This run uses the IHP SG13G2 PDK with a modified .lib file. The gates' delay, capacitance and power values were changed, so the results differ from those of the original IHP SG13G2. The other PDK files (.lef, .gds, wire RC) are unchanged.

--- src/rtl/prog_mod_counter_pkg.sv ---
// Shared types and helpers for the programmable modulus counter.
// sat_to_mod works on a fixed wide operand so any counter width up to MAX_W can use it.
package prog_mod_counter_pkg;

    localparam int unsigned MAX_W = 32;

    typedef enum logic {
        RUN  = 1'b0,
        DONE = 1'b1
    } state_t;

    // Clamp a value into the legal count range [0, m-1]; m is never zero.
    function automatic logic [MAX_W-1:0] sat_to_mod(
        input logic [MAX_W-1:0] value,
        input logic [MAX_W-1:0] m
    );
        return (value >= m) ? (m - MAX_W'(1)) : value;
    endfunction

endpackage

--- src/rtl/mod_shadow_reg.sv ---
// Shadow register for the counter modulus: holds a pending value until the
// counter reaches a boundary, and flags rejected zero-modulus writes.
module mod_shadow_reg
    import prog_mod_counter_pkg::*;
#(
    parameter int unsigned W         = 8,
    parameter int unsigned RESET_VAL = 10
) (
    input  logic         clk,
    input  logic         reset,
    input  logic         i_m_wr,
    input  logic [W-1:0] i_m_in,
    input  logic         i_apply,
    input  logic         i_clr_err,
    output logic [W-1:0] o_pend,
    output logic         o_pend_valid,
    output logic         o_m_err
);

    logic [W-1:0] r_pend;
    logic         r_pend_valid;
    logic         r_m_err;
    logic         w_wr_ok;
    logic         w_wr_bad;

    assign w_wr_ok  = i_m_wr & (i_m_in != '0);
    assign w_wr_bad = i_m_wr & (i_m_in == '0);

    // A write landing in the same cycle as an apply becomes the next pending value.
    always_ff @(posedge clk or posedge reset) begin
        if (reset) begin
            r_pend       <= W'(RESET_VAL);
            r_pend_valid <= 1'b0;
            r_m_err      <= 1'b0;
        end else begin
            if (w_wr_ok) begin
                r_pend       <= i_m_in;
                r_pend_valid <= 1'b1;
            end else if (i_apply) begin
                r_pend_valid <= 1'b0;
            end

            if (w_wr_bad) begin
                r_m_err <= 1'b1;
            end else if (i_clr_err) begin
                r_m_err <= 1'b0;
            end
        end
    end

    assign o_pend       = r_pend;
    assign o_pend_valid = r_pend_valid;
    assign o_m_err      = r_m_err;

endmodule

--- src/rtl/prog_mod_counter.sv ---
// W-bit up/down counter with run-time programmable modulus, clear, load and
// one-shot mode. Modulus updates are deferred to a period boundary.
module prog_mod_counter
    import prog_mod_counter_pkg::*;
#(
    parameter int unsigned W         = 8,
    parameter int unsigned M_DEFAULT = 10
) (
    input  logic         clk,
    input  logic         reset,
    input  logic         en,
    input  logic         up,
    input  logic         oneshot,
    input  logic         clr,
    input  logic         load,
    input  logic [W-1:0] load_val,
    input  logic         m_wr,
    input  logic [W-1:0] m_in,
    output logic [W-1:0] q,
    output logic [W-1:0] m_cur,
    output logic         max_tick,
    output logic         min_tick,
    output logic         wrap,
    output logic         done,
    output logic         m_err
);

    state_t       r_state;
    state_t       w_state_next;
    logic [W-1:0] r_q;
    logic [W-1:0] r_m_cur;
    logic         r_done;
    logic [W-1:0] w_q_next;
    logic [W-1:0] w_m_next;
    logic         w_done_next;
    logic [W-1:0] w_m_max;
    logic [W-1:0] w_m_next_max;
    logic [W-1:0] w_q_sat;
    logic [W-1:0] w_load_sat;
    logic [W-1:0] w_pend;
    logic         w_pend_valid;
    logic         w_m_err;
    logic         w_run;
    logic         w_max;
    logic         w_min;
    logic         w_wrap;
    logic         w_apply;

    mod_shadow_reg #(
        .W        (W),
        .RESET_VAL(M_DEFAULT)
    ) u_shadow (
        .clk         (clk),
        .reset       (reset),
        .i_m_wr      (m_wr),
        .i_m_in      (m_in),
        .i_apply     (w_apply),
        .i_clr_err   (clr),
        .o_pend      (w_pend),
        .o_pend_valid(w_pend_valid),
        .o_m_err     (w_m_err)
    );

    assign w_run   = (r_state == RUN);
    assign w_m_max = r_m_cur - W'(1);
    assign w_max   = (r_q == w_m_max);
    assign w_min   = (r_q == '0);
    assign w_wrap  = en & w_run & ~clr & ~load & (up ? w_max : w_min);

    // Pending modulus lands at a period boundary, on clear, or while parked in DONE.
    assign w_apply      = w_pend_valid & (clr | (~load & (w_wrap | ~w_run)));
    assign w_m_next     = w_apply ? w_pend : r_m_cur;
    assign w_m_next_max = w_m_next - W'(1);
    assign w_q_sat      = W'(sat_to_mod(MAX_W'(r_q), MAX_W'(w_m_next)));
    assign w_load_sat   = W'(sat_to_mod(MAX_W'(load_val), MAX_W'(r_m_cur)));

    always_ff @(posedge clk or posedge reset) begin
        if (reset) begin
            r_state <= RUN;
        end else begin
            r_state <= w_state_next;
        end
    end

    always_comb begin
        w_state_next = r_state;
        if (clr || load) begin
            w_state_next = RUN;
        end else if (w_wrap && oneshot) begin
            w_state_next = DONE;
        end
    end

    // Count datapath; a one-shot terminal count holds q instead of wrapping.
    always_comb begin
        w_q_next    = r_q;
        w_done_next = r_done;
        if (clr) begin
            w_q_next    = up ? '0 : w_m_next_max;
            w_done_next = 1'b0;
        end else if (load) begin
            w_q_next    = w_load_sat;
            w_done_next = 1'b0;
        end else if (w_wrap) begin
            if (oneshot) begin
                w_q_next    = w_q_sat;
                w_done_next = 1'b1;
            end else begin
                w_q_next = up ? '0 : w_m_next_max;
            end
        end else if (en && w_run) begin
            w_q_next = up ? (r_q + W'(1)) : (r_q - W'(1));
        end else begin
            w_q_next = w_q_sat;
        end
    end

    always_ff @(posedge clk or posedge reset) begin
        if (reset) begin
            r_q     <= '0;
            r_m_cur <= W'(M_DEFAULT);
            r_done  <= 1'b0;
        end else begin
            r_q     <= w_q_next;
            r_m_cur <= w_m_next;
            r_done  <= w_done_next;
        end
    end

    assign q        = r_q;
    assign m_cur    = r_m_cur;
    assign max_tick = w_max;
    assign min_tick = w_min;
    assign wrap     = w_wrap;
    assign done     = r_done;
    assign m_err    = w_m_err;

endmodule

--- config.mk ---
export PLATFORM = ihp-sg13g2
export DESIGN_NAME = prog_mod_counter
export DESIGN_NICKNAME = d
export VERILOG_FILES = /design/src/rtl/prog_mod_counter_pkg.sv /design/src/rtl/mod_shadow_reg.sv /design/src/rtl/prog_mod_counter.sv
export SDC_FILE = /design/constraint.sdc
export NUM_CORES = 1
export LEC_CHECK = 0
export BUFFER_PORTS_ARGS = -buffer_cell sg13g2_buf_1
export CAP_MARGIN = 10
export CORE_ASPECT_RATIO = 1.75
export CORE_MARGIN = 20
export CORE_UTILIZATION = 60
export DETAILED_ROUTE_END_ITERATION = 12
export LIB_FILES = /design/modified/sg13g2_stdcell_typ_1p20V_25C.lib
export MAX_ROUTING_LAYER = Metal4
export PLACE_DENSITY = 0.83
export SETUP_SLACK_MARGIN = 0.3
export SYNTH_ARGS = -nofsm -noshare
export SYNTH_HDL_FRONTEND = slang
export SYNTH_HIERARCHICAL = 1
export SYNTH_SLANG_ARGS = --single-unit
export TNS_END_PERCENT = 100
--- constraint.sdc ---
create_clock -name clk -period 3.15 [get_ports clk]
set_input_delay 0.1575 -clock clk [delete_from_list [all_inputs] [get_ports clk]]
set_output_delay 0.1575 -clock clk [all_outputs]
set_load 0.1 [all_outputs]
--- ihp-sg13g2_excerpts/config.mk ---
# Excerpt of ihp-sg13g2/config.mk
# The design's config.mk overrides what is set with ?=.
export DONT_USE_CELLS += \
sg13g2_lgcp_1 \
sg13g2_sighold \
sg13g2_slgcp_1 \
sg13g2_dfrbp_2
export IO_PLACER_V ?= Metal2
export IO_PLACER_H ?= Metal3
export CORE_MARGIN ?= 17.5
export PLACE_DENSITY ?= 0.65
export MIN_ROUTING_LAYER    ?= Metal2
export MAX_ROUTING_LAYER    ?= Metal5
--- ihp-sg13g2_excerpts/tech.lef ---
# Excerpt of ihp-sg13g2/lef/sg13g2_tech.lef
LAYER Metal1
  TYPE ROUTING ;
  DIRECTION HORIZONTAL ;
  PITCH 0.42 ;
  WIDTH 0.16 ;
END Metal1
LAYER Metal2
  TYPE ROUTING ;
  DIRECTION VERTICAL ;
  PITCH 0.48 ;
  WIDTH 0.20 ;
END Metal2
LAYER Metal3
  TYPE ROUTING ;
  DIRECTION HORIZONTAL ;
  PITCH 0.42 ;
  WIDTH 0.20 ;
END Metal3
LAYER Metal4
  TYPE ROUTING ;
  DIRECTION VERTICAL ;
  PITCH 0.48 ;
  WIDTH 0.20 ;
END Metal4
LAYER Metal5
  TYPE ROUTING ;
  DIRECTION HORIZONTAL ;
  PITCH 0.42 ;
  WIDTH 0.20 ;
END Metal5
# Excerpt of ihp-sg13g2/lef/sg13g2_stdcell.lef
SITE CoreSite
  CLASS CORE ;
  SIZE 0.48 BY 3.78 ;
END CoreSite
--- ihp-sg13g2_excerpts/setRC.tcl ---
# Excerpt of ihp-sg13g2/setRC.tcl
# Resistance in kohm and capacitance in pF, per um of wire. Final timing uses extracted values instead.
set_layer_rc -layer Metal2 -resistance 2.53519E-03 -capacitance 1.69121E-04
set_layer_rc -layer Metal3 -resistance 1.54329E-03 -capacitance 1.82832E-04
set_layer_rc -layer Metal4 -resistance 6.31424E-04 -capacitance 1.66454E-04
set_layer_rc -layer Metal5 -resistance 6.84051E-04 -capacitance 8.57431E-05
set_wire_rc -signal -resistance 2.07259E-03 -capacitance 1.73072E-04
set_wire_rc -clock -resistance 2.48603E-03 -capacitance 1.44812E-04
--- ihp-sg13g2_excerpts/modified/cells.lib ---
/* modified .lib (not the original values) */
/* An excerpt, not the whole library; the values are the modified ones that the flow read. Cells:
   for some kinds of gate, the type with the most total area after synthesis of the first run. Some
   cells of the worst setup path after synthesis of the first run are included. Delay tables are
   given for some arcs of that path, cut to the rows and columns near its slews and loads. Where
   several tables fit an arc's edges, the slowest sets its delay; tables that set no delay on this
   path are left out. The other tables are samples, cut to their first index points. Other cells,
   attributes and tables are omitted. */
/* /design/modified/sg13g2_stdcell_typ_1p20V_25C.lib (modified) */
library (sg13g2_stdcell_typ_1p20V_25C) {
  delay_model : table_lookup;
  capacitive_load_unit (1,pf);
  leakage_power_unit : "1pW";
  time_unit : "1ns";
  voltage_unit : "1V";
  input_threshold_pct_fall : 50;
  input_threshold_pct_rise : 50;
  nom_voltage : 1.2;
  output_threshold_pct_fall : 50;
  output_threshold_pct_rise : 50;
  slew_lower_threshold_pct_fall : 20;
  slew_lower_threshold_pct_rise : 20;
  slew_upper_threshold_pct_fall : 80;
  slew_upper_threshold_pct_rise : 80;
  power_lut_template (POWER_7x7ds1) {
    variable_1 : input_transition_time;
    variable_2 : total_output_net_capacitance;
  }
  lu_table_template (TIMING_DELAY_7x7ds1) {
    variable_1 : input_net_transition;
    variable_2 : total_output_net_capacitance;
  }
  power_lut_template (passive_POWER_7x1ds1) {
    variable_1 : input_transition_time;
  }
  cell (sg13g2_a21o_1) {
    area : 12.7008;
    cell_leakage_power : 128.22;
    pin (X) {
      direction : "output";
      function : "((A1*A2)+B1)";
      max_capacitance : 0.3;
    }
    pin (A1) {
      direction : "input";
      capacitance : 0.00320674;
      rise_capacitance : 0.00319778;
      fall_capacitance : 0.00321572;
    }
    pin (A2) {
      direction : "input";
      capacitance : 0.00331266;
      rise_capacitance : 0.00336464;
      fall_capacitance : 0.00326067;
    }
    pin (B1) {
      direction : "input";
      capacitance : 0.00310532;
      rise_capacitance : 0.00318123;
      fall_capacitance : 0.00302943;
    }
  }
  cell (sg13g2_a21oi_2) {
    area : 14.5152;
    pin (Y) {
      direction : "output";
      function : "!((A1*A2)+B1)";
      max_capacitance : 0.6;
      timing () {
        related_pin : "A2";
        timing_sense : negative_unate;
        timing_type : combinational;
        cell_rise (TIMING_DELAY_7x7ds1) {
          index_1 ("0.0186, 0.0966");
          index_2 ("0.001, 0.0468, 0.078");
          values ( \
            "0.0351868, 0.128149, 0.190477", \
            "0.0541985, 0.151011, 0.213426" \
          );
        }
      }
    }
    pin (A1) {
      direction : "input";
      capacitance : 0.00685939;
      rise_capacitance : 0.00679457;
      fall_capacitance : 0.00692419;
    }
    pin (A2) {
      direction : "input";
      capacitance : 0.00717473;
      rise_capacitance : 0.0072822;
      fall_capacitance : 0.00706726;
    }
    pin (B1) {
      direction : "input";
      capacitance : 0.00665533;
      rise_capacitance : 0.00682235;
      fall_capacitance : 0.0064883;
    }
  }
  cell (sg13g2_and2_1) {
    area : 9.072;
    cell_leakage_power : 100.455;
    pin (X) {
      direction : "output";
      function : "(A*B)";
      max_capacitance : 0.3;
      timing () {
        related_pin : "A";
        timing_sense : positive_unate;
        timing_type : combinational;
        cell_rise (TIMING_DELAY_7x7ds1) {
          index_1 ("0.0186, 0.0966");
          index_2 ("0.001, 0.0234, 0.039");
          values ( \
            "0.0324858, 0.0661902, 0.0876046", \
            "0.0482587, 0.0824401, 0.103817" \
          );
        }
      }
    }
    pin (A) {
      direction : "input";
      capacitance : 0.00279682;
      rise_capacitance : 0.00279881;
      fall_capacitance : 0.00279481;
    }
    pin (B) {
      direction : "input";
      capacitance : 0.00278973;
      rise_capacitance : 0.00284845;
      fall_capacitance : 0.00273101;
    }
  }
  cell (sg13g2_buf_1) {
    area : 7.2576;
    cell_leakage_power : 136.793;
    pin (X) {
      direction : "output";
      function : "A";
      max_capacitance : 0.3;
    }
    pin (A) {
      direction : "input";
      capacitance : 0.00212759;
      rise_capacitance : 0.00215517;
      fall_capacitance : 0.00210001;
    }
  }
  cell (sg13g2_buf_4) {
    area : 14.5152;
    pin (X) {
      direction : "output";
      function : "A";
      max_capacitance : 1.2;
      timing () {
        related_pin : "A";
        timing_sense : positive_unate;
        timing_type : combinational;
        cell_fall (TIMING_DELAY_7x7ds1) {
          index_1 ("0.0186, 0.0966, 0.174, 0.3294");
          index_2 ("0.001, 0.0936");
          values ( \
            "0.0330956, 0.0671224", \
            "0.0529179, 0.0874792", \
            "0.0659983, 0.101665", \
            "0.0846113, 0.122846" \
          );
        }
      }
    }
    pin (A) {
      direction : "input";
      capacitance : 0.00348002;
      rise_capacitance : 0.00362765;
      fall_capacitance : 0.0033324;
    }
  }
  cell (sg13g2_dfrbpq_1) {
    area : 48.9888;
    cell_leakage_power : 566.673;
    pin (Q) {
      direction : "output";
      function : "IQ";
      max_capacitance : 0.3;
      timing () {
        related_pin : "CLK";
        timing_sense : non_unate;
        timing_type : rising_edge;
        cell_fall (TIMING_DELAY_7x7ds1) {
          index_1 ("0.0186, 0.0966, 0.174");
          index_2 ("0.0648, 0.108, 0.18");
          values ( \
            "0.162464, 0.214085, 0.299945", \
            "0.182899, 0.234438, 0.320547", \
            "0.196505, 0.248043, 0.333881" \
          );
        }
      }
    }
    pin (CLK) {
      direction : "input";
      capacitance : 0.00299125;
      rise_capacitance : 0.0032069;
      fall_capacitance : 0.00273967;
      internal_power () {
        rise_power (passive_POWER_7x1ds1) {
          index_1 ("0.0186, 0.0966, 0.174");
          values ( \
            "0.0102735, 0.00991427, 0.00993882" \
          );
        }
      }
    }
    pin (D) {
      direction : "input";
      capacitance : 0.00153319;
      rise_capacitance : 0.00152229;
      fall_capacitance : 0.0015441;
    }
    pin (RESET_B) {
      direction : "input";
      capacitance : 0.00549359;
      rise_capacitance : 0.00550432;
      fall_capacitance : 0.00548465;
    }
    ff (IQ,IQN) {
      clear : "RESET_B'";
      clocked_on : "CLK";
      next_state : "D";
    }
  }
  cell (sg13g2_inv_1) {
    area : 5.4432;
    cell_leakage_power : 71.8236;
    pin (Y) {
      direction : "output";
      function : "!(A)";
      max_capacitance : 0.3;
      timing () {
        related_pin : "A";
        timing_sense : negative_unate;
        timing_type : combinational;
        cell_rise (TIMING_DELAY_7x7ds1) {
          index_1 ("0.0186, 0.0966");
          index_2 ("0.0234, 0.039");
          values ( \
            "0.0772562, 0.116605", \
            "0.115915, 0.156831" \
          );
        }
      }
    }
    pin (A) {
      direction : "input";
      capacitance : 0.00324022;
      rise_capacitance : 0.0032987;
      fall_capacitance : 0.00318175;
    }
  }
  cell (sg13g2_mux2_1) {
    area : 18.144;
    cell_leakage_power : 266.046;
    pin (X) {
      direction : "output";
      function : "(!S*A0)+(S*A1)";
      max_capacitance : 0.3;
      timing () {
        related_pin : "S";
        timing_sense : negative_unate;
        timing_type : combinational;
        when : "(A0 * !A1)";
        cell_fall (TIMING_DELAY_7x7ds1) {
          index_1 ("0.0186, 0.0966, 0.174");
          index_2 ("0.001, 0.0234, 0.039");
          values ( \
            "0.0956388, 0.141232, 0.16616", \
            "0.118674, 0.164218, 0.18923", \
            "0.133354, 0.178816, 0.20393" \
          );
        }
      }
      internal_power () {
        related_pin : "S";
        rise_power (POWER_7x7ds1) {
          index_1 ("0.0186, 0.0966, 0.174");
          index_2 ("0.001, 0.0234, 0.039");
          values ( \
            "0.011709, 0.0122, 0.0122355", \
            "0.0115912, 0.0120573, 0.0121326", \
            "0.011551, 0.0119257, 0.0120052" \
          );
        }
      }
    }
    pin (A0) {
      direction : "input";
      capacitance : 0.00219663;
      rise_capacitance : 0.00223018;
      fall_capacitance : 0.00216308;
    }
    pin (A1) {
      direction : "input";
      capacitance : 0.00227884;
      rise_capacitance : 0.00231225;
      fall_capacitance : 0.00224543;
    }
    pin (S) {
      direction : "input";
      capacitance : 0.00398974;
      rise_capacitance : 0.00402631;
      fall_capacitance : 0.00395318;
    }
  }
  cell (sg13g2_nand2_1) {
    area : 7.2576;
    cell_leakage_power : 91.8075;
    pin (Y) {
      direction : "output";
      function : "!(A*B)";
      max_capacitance : 0.3;
      timing () {
        related_pin : "A";
        timing_sense : negative_unate;
        timing_type : combinational;
        cell_fall (TIMING_DELAY_7x7ds1) {
          index_1 ("0.0966, 0.174, 0.3294");
          index_2 ("0.001, 0.0234");
          values ( \
            "0.0349346, 0.109295", \
            "0.04341, 0.132791", \
            "0.0550004, 0.169722" \
          );
        }
      }
    }
    pin (A) {
      direction : "input";
      capacitance : 0.00291479;
      rise_capacitance : 0.00295692;
      fall_capacitance : 0.00287266;
    }
    pin (B) {
      direction : "input";
      capacitance : 0.0030079;
      rise_capacitance : 0.00312699;
      fall_capacitance : 0.0028888;
    }
  }
  cell (sg13g2_nor2_1) {
    area : 7.2576;
    cell_leakage_power : 50.5833;
    pin (Y) {
      direction : "output";
      function : "!(A+B)";
      max_capacitance : 0.3;
    }
    pin (A) {
      direction : "input";
      capacitance : 0.00285824;
      rise_capacitance : 0.00283145;
      fall_capacitance : 0.00288503;
    }
    pin (B) {
      direction : "input";
      capacitance : 0.00274392;
      rise_capacitance : 0.0028132;
      fall_capacitance : 0.00267462;
    }
  }
  cell (sg13g2_nor4_1) {
    area : 10.8864;
    pin (Y) {
      direction : "output";
      function : "!(A+B+C+D)";
      max_capacitance : 0.3;
      timing () {
        related_pin : "D";
        timing_sense : negative_unate;
        timing_type : combinational;
        cell_rise (TIMING_DELAY_7x7ds1) {
          index_1 ("0.0186, 0.0966");
          index_2 ("0.0648, 0.108");
          values ( \
            "0.405289, 0.653655", \
            "0.418658, 0.667267" \
          );
        }
      }
    }
    pin (A) {
      direction : "input";
      capacitance : 0.00280754;
      rise_capacitance : 0.00277526;
      fall_capacitance : 0.00283982;
    }
    pin (B) {
      direction : "input";
      capacitance : 0.00282282;
      rise_capacitance : 0.00281424;
      fall_capacitance : 0.00283139;
    }
    pin (C) {
      direction : "input";
      capacitance : 0.00279399;
      rise_capacitance : 0.002807;
      fall_capacitance : 0.00278097;
    }
    pin (D) {
      direction : "input";
      capacitance : 0.00266263;
      rise_capacitance : 0.00274899;
      fall_capacitance : 0.00257629;
    }
  }
  cell (sg13g2_o21ai_1) {
    area : 9.072;
    cell_leakage_power : 144.37;
    pin (Y) {
      direction : "output";
      function : "!((A1+A2)*B1)";
      max_capacitance : 0.3;
      timing () {
        related_pin : "A1";
        timing_sense : negative_unate;
        timing_type : combinational;
        cell_fall (TIMING_DELAY_7x7ds1) {
          index_1 ("0.0186, 0.0966");
          index_2 ("0.001, 0.0234, 0.039");
          values ( \
            "0.0310496, 0.0947273, 0.138084", \
            "0.0490522, 0.118292, 0.161962" \
          );
        }
      }
      internal_power () {
        related_pin : "B1";
        rise_power (POWER_7x7ds1) {
          index_1 ("0.0186, 0.0966");
          index_2 ("0.001, 0.0234");
          values ( \
            "0.00203685, 0.00265452", \
            "0.00185239, 0.00237064" \
          );
        }
      }
    }
    pin (A1) {
      direction : "input";
      capacitance : 0.00289953;
      rise_capacitance : 0.00297919;
      fall_capacitance : 0.00281987;
    }
    pin (A2) {
      direction : "input";
      capacitance : 0.00287292;
      rise_capacitance : 0.00303368;
      fall_capacitance : 0.00271215;
    }
    pin (B1) {
      direction : "input";
      capacitance : 0.00276028;
      rise_capacitance : 0.00283767;
      fall_capacitance : 0.00268289;
    }
  }
  cell (sg13g2_or4_1) {
    area : 14.5152;
    cell_leakage_power : 95.5639;
    pin (X) {
      direction : "output";
      function : "(A+B+C+D)";
      max_capacitance : 0.3;
      timing () {
        related_pin : "A";
        timing_sense : positive_unate;
        timing_type : combinational;
        cell_fall (TIMING_DELAY_7x7ds1) {
          index_1 ("0.0966, 0.174");
          index_2 ("0.001, 0.0234");
          values ( \
            "0.172133, 0.242559", \
            "0.187433, 0.258367" \
          );
        }
      }
    }
    pin (A) {
      direction : "input";
      capacitance : 0.00214792;
      rise_capacitance : 0.00215885;
      fall_capacitance : 0.00213698;
    }
    pin (B) {
      direction : "input";
      capacitance : 0.00207263;
      rise_capacitance : 0.00210177;
      fall_capacitance : 0.00204351;
    }
    pin (C) {
      direction : "input";
      capacitance : 0.00204544;
      rise_capacitance : 0.00208776;
      fall_capacitance : 0.00200314;
    }
    pin (D) {
      direction : "input";
      capacitance : 0.0019773;
      rise_capacitance : 0.00206385;
      fall_capacitance : 0.00189075;
    }
  }
  cell (sg13g2_xnor2_1) {
    area : 14.5152;
    cell_leakage_power : 237.616;
    pin (Y) {
      direction : "output";
      function : "!(A^B)";
      max_capacitance : 0.3;
      timing () {
        related_pin : "A";
        timing_sense : non_unate;
        timing_type : combinational;
        cell_rise (TIMING_DELAY_7x7ds1) {
          index_1 ("0.0186, 0.0966");
          index_2 ("0.001, 0.0234");
          values ( \
            "0.0489565, 0.167773", \
            "0.073744, 0.196725" \
          );
        }
      }
    }
    pin (A) {
      direction : "input";
      capacitance : 0.00663371;
      rise_capacitance : 0.00667288;
      fall_capacitance : 0.00659455;
    }
    pin (B) {
      direction : "input";
      capacitance : 0.00600421;
      rise_capacitance : 0.00602934;
      fall_capacitance : 0.00597907;
    }
  }
}
(results with the modified .lib)
## Use of the excerpt's cells after synthesis of the first run

Instances and area:

| library cell | count | area (µm²) |
|---|---|---|
| dfrbpq_1 | 27 | 1322.7 |
| o21ai_1 | 46 | 417.3 |
| mux2_1 | 15 | 272.2 |
| nand2_1 | 35 | 254.0 |
| nor2_1 | 35 | 254.0 |
| a21o_1 | 16 | 203.2 |
| inv_1 | 34 | 185.1 |
| xnor2_1 | 12 | 174.2 |
| buf_1 | 18 | 130.6 |
| buf_4 | 7 | 101.6 |
| or4_1 | 7 | 101.6 |
| and2_1 | 11 | 99.8 |
| a21oi_2 | 4 | 58.1 |
| nor4_1 | 5 | 54.4 |
| other types (20) | 153 | 1670.6 |
| all cells | 425 | 5299.4 |

## Worst setup path after synthesis of the first run, arc by arc

OpenSTA, ideal clock, no wires.

- Path type: register to register
- Clock arrival at the launching flip-flop: 0.0000 ns

Arc by arc:

| library cell | arc | transitions | slew at the input (ns) | load (pF) | arc delay (ns) | arrival at the output (ns) |
|---|---|---|---|---|---|---|
| dfrbpq_1 | CLK->Q | rise->fall | 0.0000 | 0.1033 | 0.2036 | 0.2036 |
| buf_4 | A->X | fall->fall | 0.1713 | 0.0319 | 0.0774 | 0.2811 |
| inv_1 | A->Y | fall->rise | 0.0234 | 0.0286 | 0.0928 | 0.3739 |
| nand2_1 | A->Y | rise->fall | 0.1113 | 0.0026 | 0.0420 | 0.4159 |
| nor4_1 | D->Y | fall->rise | 0.0295 | 0.1030 | 0.6270 | 1.0429 |
| o21ai_1 | A2->Y | rise->fall | 0.8433 | 0.0076 | 0.1206 | 1.1635 |
| or4_1 | A->X | fall->fall | 0.1019 | 0.0033 | 0.1805 | 1.3440 |
| buf_4 | A->X | fall->fall | 0.0350 | 0.0243 | 0.0458 | 1.3898 |
| nand4_1 | D->Y | fall->rise | 0.0179 | 0.0063 | 0.0326 | 1.4224 |
| nand4_1 | D->Y | rise->fall | 0.0371 | 0.0101 | 0.1069 | 1.5294 |
| a21oi_2 | A1->Y | fall->rise | 0.1004 | 0.0143 | 0.0757 | 1.6051 |
| o21ai_1 | A1->Y | rise->fall | 0.0650 | 0.0106 | 0.0703 | 1.6754 |
| a21oi_2 | A2->Y | fall->rise | 0.0561 | 0.0241 | 0.0922 | 1.7676 |
| mux2_1 | S->X | rise->fall | 0.0871 | 0.0033 | 0.1205 | 1.8881 |
| a21o_1 | A2->X | fall->fall | 0.0254 | 0.0015 | 0.0723 | 1.9604 |

- Arrival time: 1.9604 ns
- Data required time: 3.0872 ns
- Setup slack: 1.1268 ns

(results with the modified .lib)
==> results of run 1 <==
[per-layer routing]
layer | wire [um] | share of wire, % | vias to the layer above | track usage, %
Metal2 | 6850 | 53 | 1520 | 29.4
Metal3 | 4630 | 36 | 228 | 11.4
Metal4 | 1400 | 11 | 0 | 1.24
Metal1 | - | - | 1567 | -
Metal5 | 0 | 0 | - | -
[critical path: cells and delay by family (launching register included)]
kind / cells / cell delay [ns]
buffers and inverters: 2 / 0.15
multiplexers: 1 / 0.13
flip-flops: 1 / 0.12
AND/OR/NAND/NOR: 7 / 0.85
AO/OA/AOI/OAI: 4 / 0.38
[sequential cells by signal (all words and copies together), names as in the netlist]
| name | cells |
|---|---|
| u_shadow/o_pend_valid | 1 |
| m_cur | 8 |
| u_shadow/o_m_err | 1 |
| q | 8 |
| r_state | 1 |
| u_shadow/o_pend | 8 |
[power groups by stage]
stage | clock [W] | sequential, W | combinational [W]
after detailed placement | 0 | 0.000577 | 0.00101
after CTS | 0.000149 | 0.000573 | 0.00101
after floorplan | 0 | 0.000710 | 0.000713
after global placement | 0 | 0.000574 | 0.000990
final | 0.000147 | 0.000574 | 0.00103
after global routing | 0.000161 | 0.000582 | 0.00109
[final timing paths]
check / start / end / cells past startpoint
worst min-delay path: m_in[3] / u_shadow/o_pend[3] / 2
worst max-delay path: m_cur[1] / q[6] / 14
worst min register to register: u_shadow/o_pend[6] / u_shadow/o_pend[6] / 1
min in group asynchronous: reset / u_shadow/o_pend[2] / 2
max in group asynchronous: reset / q[0] / 4
worst max register to register: m_cur[1] / q[6] / 14
[metrics by stage]
step / power, W / utilization, %
2_1_floorplan: 0.00142 / -
3_3_place_gp: 0.00156 / 63.4
3_5_place_dp: 0.00158 / 63.4
4_1_cts: 0.00173 / 64.3
5_1_grt: 0.00184 / 64.3
6_report: 0.00175 / 64.3
[cell usage after synthesis (7+ instances only)]
cell type / count / area [um2]
sg13g2_dfrbpq_1: 27 / 1320
sg13g2_a21o_1: 16 / 203
sg13g2_inv_1: 34 / 185
sg13g2_mux2_1: 15 / 272
sg13g2_xor2_1: 11 / 160
sg13g2_a22oi_1: 11 / 119
sg13g2_or4_1: 7 / 102
sg13g2_buf_2: 8 / 72.6
sg13g2_nand2_1: 35 / 254
sg13g2_nor3_1: 12 / 109
sg13g2_buf_1: 18 / 131
sg13g2_xnor2_1: 12 / 174
sg13g2_and2_1: 11 / 99.8
sg13g2_nand4_1: 14 / 152
sg13g2_nand3_1: 20 / 181
sg13g2_buf_4: 7 / 102
sg13g2_o21ai_1: 46 / 417
sg13g2_nor2_1: 35 / 254
sg13g2_a21oi_1: 19 / 172
sg13g2_nand3b_1: 7 / 88.9
sg13g2_nor2b_1: 13 / 118
sg13g2_nand2b_1: 10 / 90.7
[layout make-up]
cell class | count | area [um2] | area share, %
clock buffers | 5 | 72.6 | 1.32
clock inverters | 1 | 5.44 | 0.0992
inverters | 35 | 192 | 3.50
multi-input cells | 327 | 3410 | 62.1
flip-flops and latches | 27 | 1320 | 24.1
repair buffers | 67 | 486 | 8.86
[logic make-up (layout without fill, tap and decap cells)]
group                  after synthesis  after routing
AO/OA/AOI/OAI                      102            102
AND/OR/NAND/NOR                    187            187
multiplexers                        15             15
flip-flops                          27             27
buffers and inverters               71            108
XOR/XNOR                            23             23
==> Implementation_results.wiki, run 1 <==
{| class="wikitable"
! Metric !! Value
|-
| Setup violations, final || 0
|-
| Clock latency reported for the late side of the worst-skew pair || 0.10 ns
|-
| Worst clock skew || between 0.005 and 0.006 ns
|-
| Setup Buffers After CTS || 0
|-
| Count of synthesis-stage warnings from yosys || 4
|-
| Design area || 5490 um2
|-
| Largest net degree at the start of global routing || 9
|-
| Cts bufs inserted || 5
|-
| Share of total power in combinational logic || approximately three fifths
|-
| Number of top-level pins || 45
|-
| Data arrival at the endpoint of the critical path || 1.73 ns
|-
| DR vias/cell || roughly 7.2
|-
| Relative slew slack || 88.1%
|-
| Pins over their fanout limit || 0
|-
| Antenna violation net count after detailed routing || 0
|-
| Number of core rows || 32
|-
| Via count of the first global-routing pass || between 2000 and 3000
|-
| Simple-Gate Fraction of Synth Area || 32.9%
|-
| Routed wire per std cell || 27.9 um
|-
| Number of distinct library cells after synthesis || 34
|-
| Sequential area share after synthesis || between 20% and 30%
|-
| DR iter-0 viols || 278
|-
| Sum of routed wire length over all layers || 12.9 mm
|-
| Number of instances in the synthesized netlist || roughly 430
|-
| Post-synthesis sequential element count || 27
|-
| Maximum resistive drop on vdd || 3.39 mV
|-
| Cell internal pwr || 0.000929 W
|-
| Number of antenna repair diodes || 0
|-
| Port Buffers || 44
|-
| # nets final || 487
|-
| Number of well taps || 0
|-
| Final weighted congestion in routability-driven placement || between 0.6 and 0.7
|-
| Multiplexer share of the synthesized area || 5.14%
|-
| Count of final max-slew check failures || 0
|-
| Proportion of layout cells with a drive suffix above 1 || 3.03%
|-
| Antenna violations before repair || 0
|-
| Max_cap viols || 0
|-
| Cell type of the slowest stage on the worst timing path || sg13g2_or4_1
|-
| R2r setup slk || 1.46 ns
|-
| RSZ-0062 raised after global routing || false
|-
| Post-synth top flop || sg13g2_dfrbpq_1
|-
| Die span in x || roughly 110 um
|-
| Status || complete, no violations
|-
| Area of the die || 18200 um2
|-
| Starting utilization of the core area || between 60% and 70%
|-
| Most common library cell in the layout ignoring fill and taps || sg13g2_buf_1
|-
| Buffer levels on the longest clock path || 2
|-
| Post-place instance area || between 5000 and 6000 um2
|-
| Measured slew at the worst slew-check pin || 0.299 ns
|-
| Number of cells in the design after placement || about 460
|-
| WS Path Type || flop to flop
|-
| Post-Syn Area per Cell || 12.5 um2
|-
| Count of cells resized by post-cts repair || 0
|-
| Overall overflow remaining after global route || 0
|-
| Synth-to-layout area growth || 3.56%
|-
| Fmax || 0.592 GHz
|-
| CTS sink count || 27
|-
| Final Worst Setup Slack || 1.46 ns
|-
| Root buffer selected by CTS || sg13g2_buf_4
|-
| CTS Hold Buffers Added || 0
|-
| Routed vias || 3315
|-
| Max Fanout on Critical Path || 8
|-
| Fraction of power spent switching nets || between 40 and 50%
|-
| Setup TNS || 0 ns
|-
| Non-filler cells in the finished layout || between 400 and 500
|-
| Core Footprint || 8530 um2
|-
| Largest family of logic cells by synthesized area || simple AND/OR/NAND/NOR gates
|-
| First-pass iteration count of the detailed router || 4
|-
| Die height || around 160 um
|-
| Final hold violation count || 0
|-
| Mapped Nets || 449
|-
| CP Cell Sequence || buf_1 > nand2b_2 > buf_1 > nor3_2 > nor3_1 > or3_1 > or4_1 > nand3_1 > nand4_1 > a21oi_2 > o21ai_1 > a21oi_2 > mux2_1 > a21o_1
|-
| Global-route wire length before repair || 19.7 mm
|-
| Class of the tightest hold or removal check || primary input to flop
|-
| Filler cell count || 496
|-
| Required time at the worst-slack endpoint || 3.19 ns
|-
| Netlist area before placement || 5300 um2
|-
| Post-detail-place hpwl || 10.7 mm
|-
| Worst Setup End Kind || flop
|-
| Maximum level of the CTS H-tree || 2
|-
| Post-layout minimum cycle time || 1.69 ns
|-
| Total net switching power || 0.000819 W
|-
| Commonest cells after routing, fill and taps aside || sg13g2_buf_1, sg13g2_o21ai_1, sg13g2_inv_1, sg13g2_nand2_1, sg13g2_nor2_1
|-
| Global Route Usage Sum || 13.7%
|-
| Final cycle utilization of the critical path || 53.7%
|-
| Clock share of power || 8.4%
|-
| Maximum single-stage delay on the critical path || 0.26 ns
|-
| Clock-pin slew reported for the worst setup and hold paths after clock tree synthesis || 0.03 ns
|-
| CTS tree || done
|-
| Critical path launch point type || flop
|-
| Number of DRC violations after detailed routing || 0
|-
| Worst Hold Slack || around 0.14 ns
|-
| Power density of the placed cells || roughly 320 nW/um2
|-
| Pre-CTS setup slack || 1.54 ns
|-
| Xor/xnor share of the synthesized area || 6.30%
|-
| Area fraction in compound gates after synthesis || about 20%
|-
| Reg power frac || between 30% and 40%
|-
| Leakage power total || 184 nW
|}
(Power assumes the default switching activity.)
==> run 2: changes to the inputs <==
==> constraint.sdc (replaced) <==
create_clock -name clk -period 1.57 [get_ports clk]
set_input_delay 0.0785 -clock clk [delete_from_list [all_inputs] [get_ports clk]]
set_output_delay 0.0785 -clock clk [all_outputs]
set_load 0.1 [all_outputs]
(results with the modified .lib)
==> Implementation_results.wiki, run 2 (synthesis gave the netlist of run 1 again) <==
{| class="wikitable"
! Metric !! Value
|-
| Max_cap viols || 0
|-
| Final Worst Setup Slack || 0.179 ns
|-
| Final hold violation count || 0
|-
| Routed vias || between 3000 and 4000
|-
| Sum of routed wire length over all layers || 14.3 mm
|-
| Number of antenna repair diodes || 0
|-
| Max Fanout on Critical Path || 6
|-
| Power density of the placed cells || approximately 650 nW/um2
|-
| Post-detail-place hpwl || 10.9 mm
|-
| Buffer levels on the longest clock path || 2
|-
| Commonest cells after routing, fill and taps aside || sg13g2_buf_1, sg13g2_o21ai_1, sg13g2_nand2_1
|-
| Count of final max-slew check failures || 0
|-
| Global-route wire length before repair || 21.6 mm
|-
| Reg power frac || 29.2%
|-
| Number of DRC violations after detailed routing || 0
|-
| Antenna violations before repair || 0
|-
| Clock-pin slew reported for the worst setup and hold paths after clock tree synthesis || roughly 0.03 ns
|-
| Fmax || 0.719 GHz
|-
| Worst clock skew || 0.00294 ns
|-
| Maximum level of the CTS H-tree || 2
|-
| WHS Endpoint || u_shadow/o_pend[3]
|-
| Maximum single-stage delay on the critical path || 0.18 ns
|-
| DR iter-0 viols || 412
|-
| Data arrival at the endpoint of the critical path || 1.43 ns
|-
| Number of top-level pins || 45
|-
| Number of buffers and inverters on the critical path || 2
|-
| Number of cells in the design after placement || 470
|-
| Via count of the first global-routing pass || 3249
|-
| Leakage power total || 168 nW
|-
| CTS sink count || 27
|-
| Hold Startpoint || m_in[3]
|-
| Die span in x || 111 um
|-
| Critical path launch point type || flop
|-
| Cts bufs inserted || 5
|-
| Crit path max-delay family || simple AND/OR/NAND/NOR gates
|-
| RSZ-0062 raised after global routing || true
|-
| Final weighted congestion in routability-driven placement || 0.685
|-
| CP Cell Sequence || xor2_1 > nand3_1 > a21oi_2 > o21ai_1 > or4_1 > buf_4 > nand3_1 > nand4_1 > a21oi_2 > o21ai_1 > a21oi_2 > buf_8 > mux2_1 > a21o_1
|-
| Number of core rows || 32
|-
| Pre-CTS setup slack || 0.0683 ns
|-
| Fraction of power spent switching nets || 45.4%
|-
| Critical register-to-register path startpoint || m_cur[7]
|-
| Proportion of layout cells with a drive suffix above 1 || 11.1%
|-
| Overall overflow remaining after global route || 0
|-
| Pins over their fanout limit || 0
|-
| Core Footprint || 8530 um2
|-
| Relative slew slack || between 80% and 90%
|-
| Clock share of power || 8.0%
|-
| Cell type of the slowest stage on the worst timing path || sg13g2_or4_1
|-
| Starting utilization of the core area || 62.1%
|-
| Non-filler cells in the finished layout || 523
|-
| Synth-to-layout area growth || 15.9%
|-
| Setup violations, final || 0
|-
| WS Path Type || flop to flop
|-
| Antenna violation net count after detailed routing || 0
|-
| Worst Setup End Kind || flop
|-
| DR vias/cell || 7.12
|-
| Final cycle utilization of the critical path || 88.6%
|-
| Class of the tightest hold or removal check || primary input to flop
|-
| Measured slew at the worst slew-check pin || 0.286 ns
|-
| Final core occ || a little under three quarters
|-
| Worst Hold Slack || 0.0611 ns
|-
| Port Buffers || 44
|-
| Required time at the worst-slack endpoint || 1.61 ns
|-
| Cell internal pwr || about 0.0022 W
|-
| Maximum resistive drop on vdd || 6.48 mV
|-
| Area of the die || ~18000 um2
|-
| Most common library cell in the layout ignoring fill and taps || sg13g2_buf_1
|-
| CTS tree || done
|-
| Critical path's most frequent cell || sg13g2_a21oi_2
|-
| Status || complete, no violations
|-
| Largest net degree at the start of global routing || 9
|-
| # nets final || 546
|-
| R2r setup slk || 0.18 ns
|-
| Reg2reg path depth || 14
|-
| Die height || 164 um
|-
| First-pass iteration count of the detailed router || 5
|-
| Global Route Usage Sum || 15.1%
|-
| Post-layout minimum cycle time || around 1.4 ns
|-
| Overall power || roughly 0.0040 W
|-
| Filler cell count || 442
|-
| Endpoint of the lowest-slack register-to-register path || q[4]
|-
| Total net switching power || 0.00181 W
|-
| Share of total power in combinational logic || 62.8%
|-
| Worst Hold Depth || 2
|-
| Root buffer selected by CTS || sg13g2_buf_4
|-
| Routed wire per std cell || 27.4 um
|-
| CTS Hold Buffers Added || 0
|-
| Clock latency reported for the late side of the worst-skew pair || 0.10 ns
|-
| Number of well taps || 0
|}
-- run 2: cell types whose count changed in the layout (fill, tap and decap cells not counted), sizes merged --
cell,delta
buf,+61
-- run 2: metrics by stage --
stage	cell area, um2	setup TNS (ns)
floorplan	5360	-0.216
global placement	5550	0
detailed placement	5550	0
CTS	5990	0
global route	6140	0
finish	6140	0
-- run 2: worst max-delay path by stage --
stage	to	from	cells after the start	slack, ns
floorplan	q[4]	q[1]	14	-0.06
global placement	q[4]	m_cur[3]	12	0.12
detailed placement	q[6]	m_cur[3]	12	0.07
CTS	q[5]	m_cur[0]	15	0.26
global route	q[5]	q[1]	15	0.10
finish	q[4]	m_cur[7]	14	0.18
-- run 2: timing repair --
action,4_1_cts,5_1_grt
setup buffers,33,12
gates resized for setup,19,11
setup endpoints to repair,9,9
pin swaps,21,22
-- run 2: power by group through the flow --
| stage | combinational, W | sequential, W | clock (W) |
|---|---|---|---|
| 6_report | 0.00250 | 0.00116 | 0.000319 |
| 3_5_place_dp | 0.00209 | 0.00117 | 0 |
| 5_1_grt | 0.00266 | 0.00118 | 0.000334 |
| 2_1_floorplan | 0.00146 | 0.00144 | 0 |
| 3_3_place_gp | 0.00205 | 0.00116 | 0 |
| 4_1_cts | 0.00231 | 0.00116 | 0.000317 |
-- run 2: final cells by class --
class                      count  area [um2]  area share [%]
sequential                    27        1340            21.8
timing repair buffer         126        1030            16.8
inverter                      35         201            3.28
multi-input combinational    327        3470            56.6
clock inverter                 1        5.44          0.0887
clock buffer                   7        87.1            1.42
-- run 2: metal layers --
layer / up-vias / global-route usage [%] / wire (um)
Metal1: 1691 / - / -
Metal4: 0 / 1.70 / 2340
Metal3: 356 / 12.5 / 5040
Metal2: 1678 / 32.0 / 6940
Metal5: - / - / 0
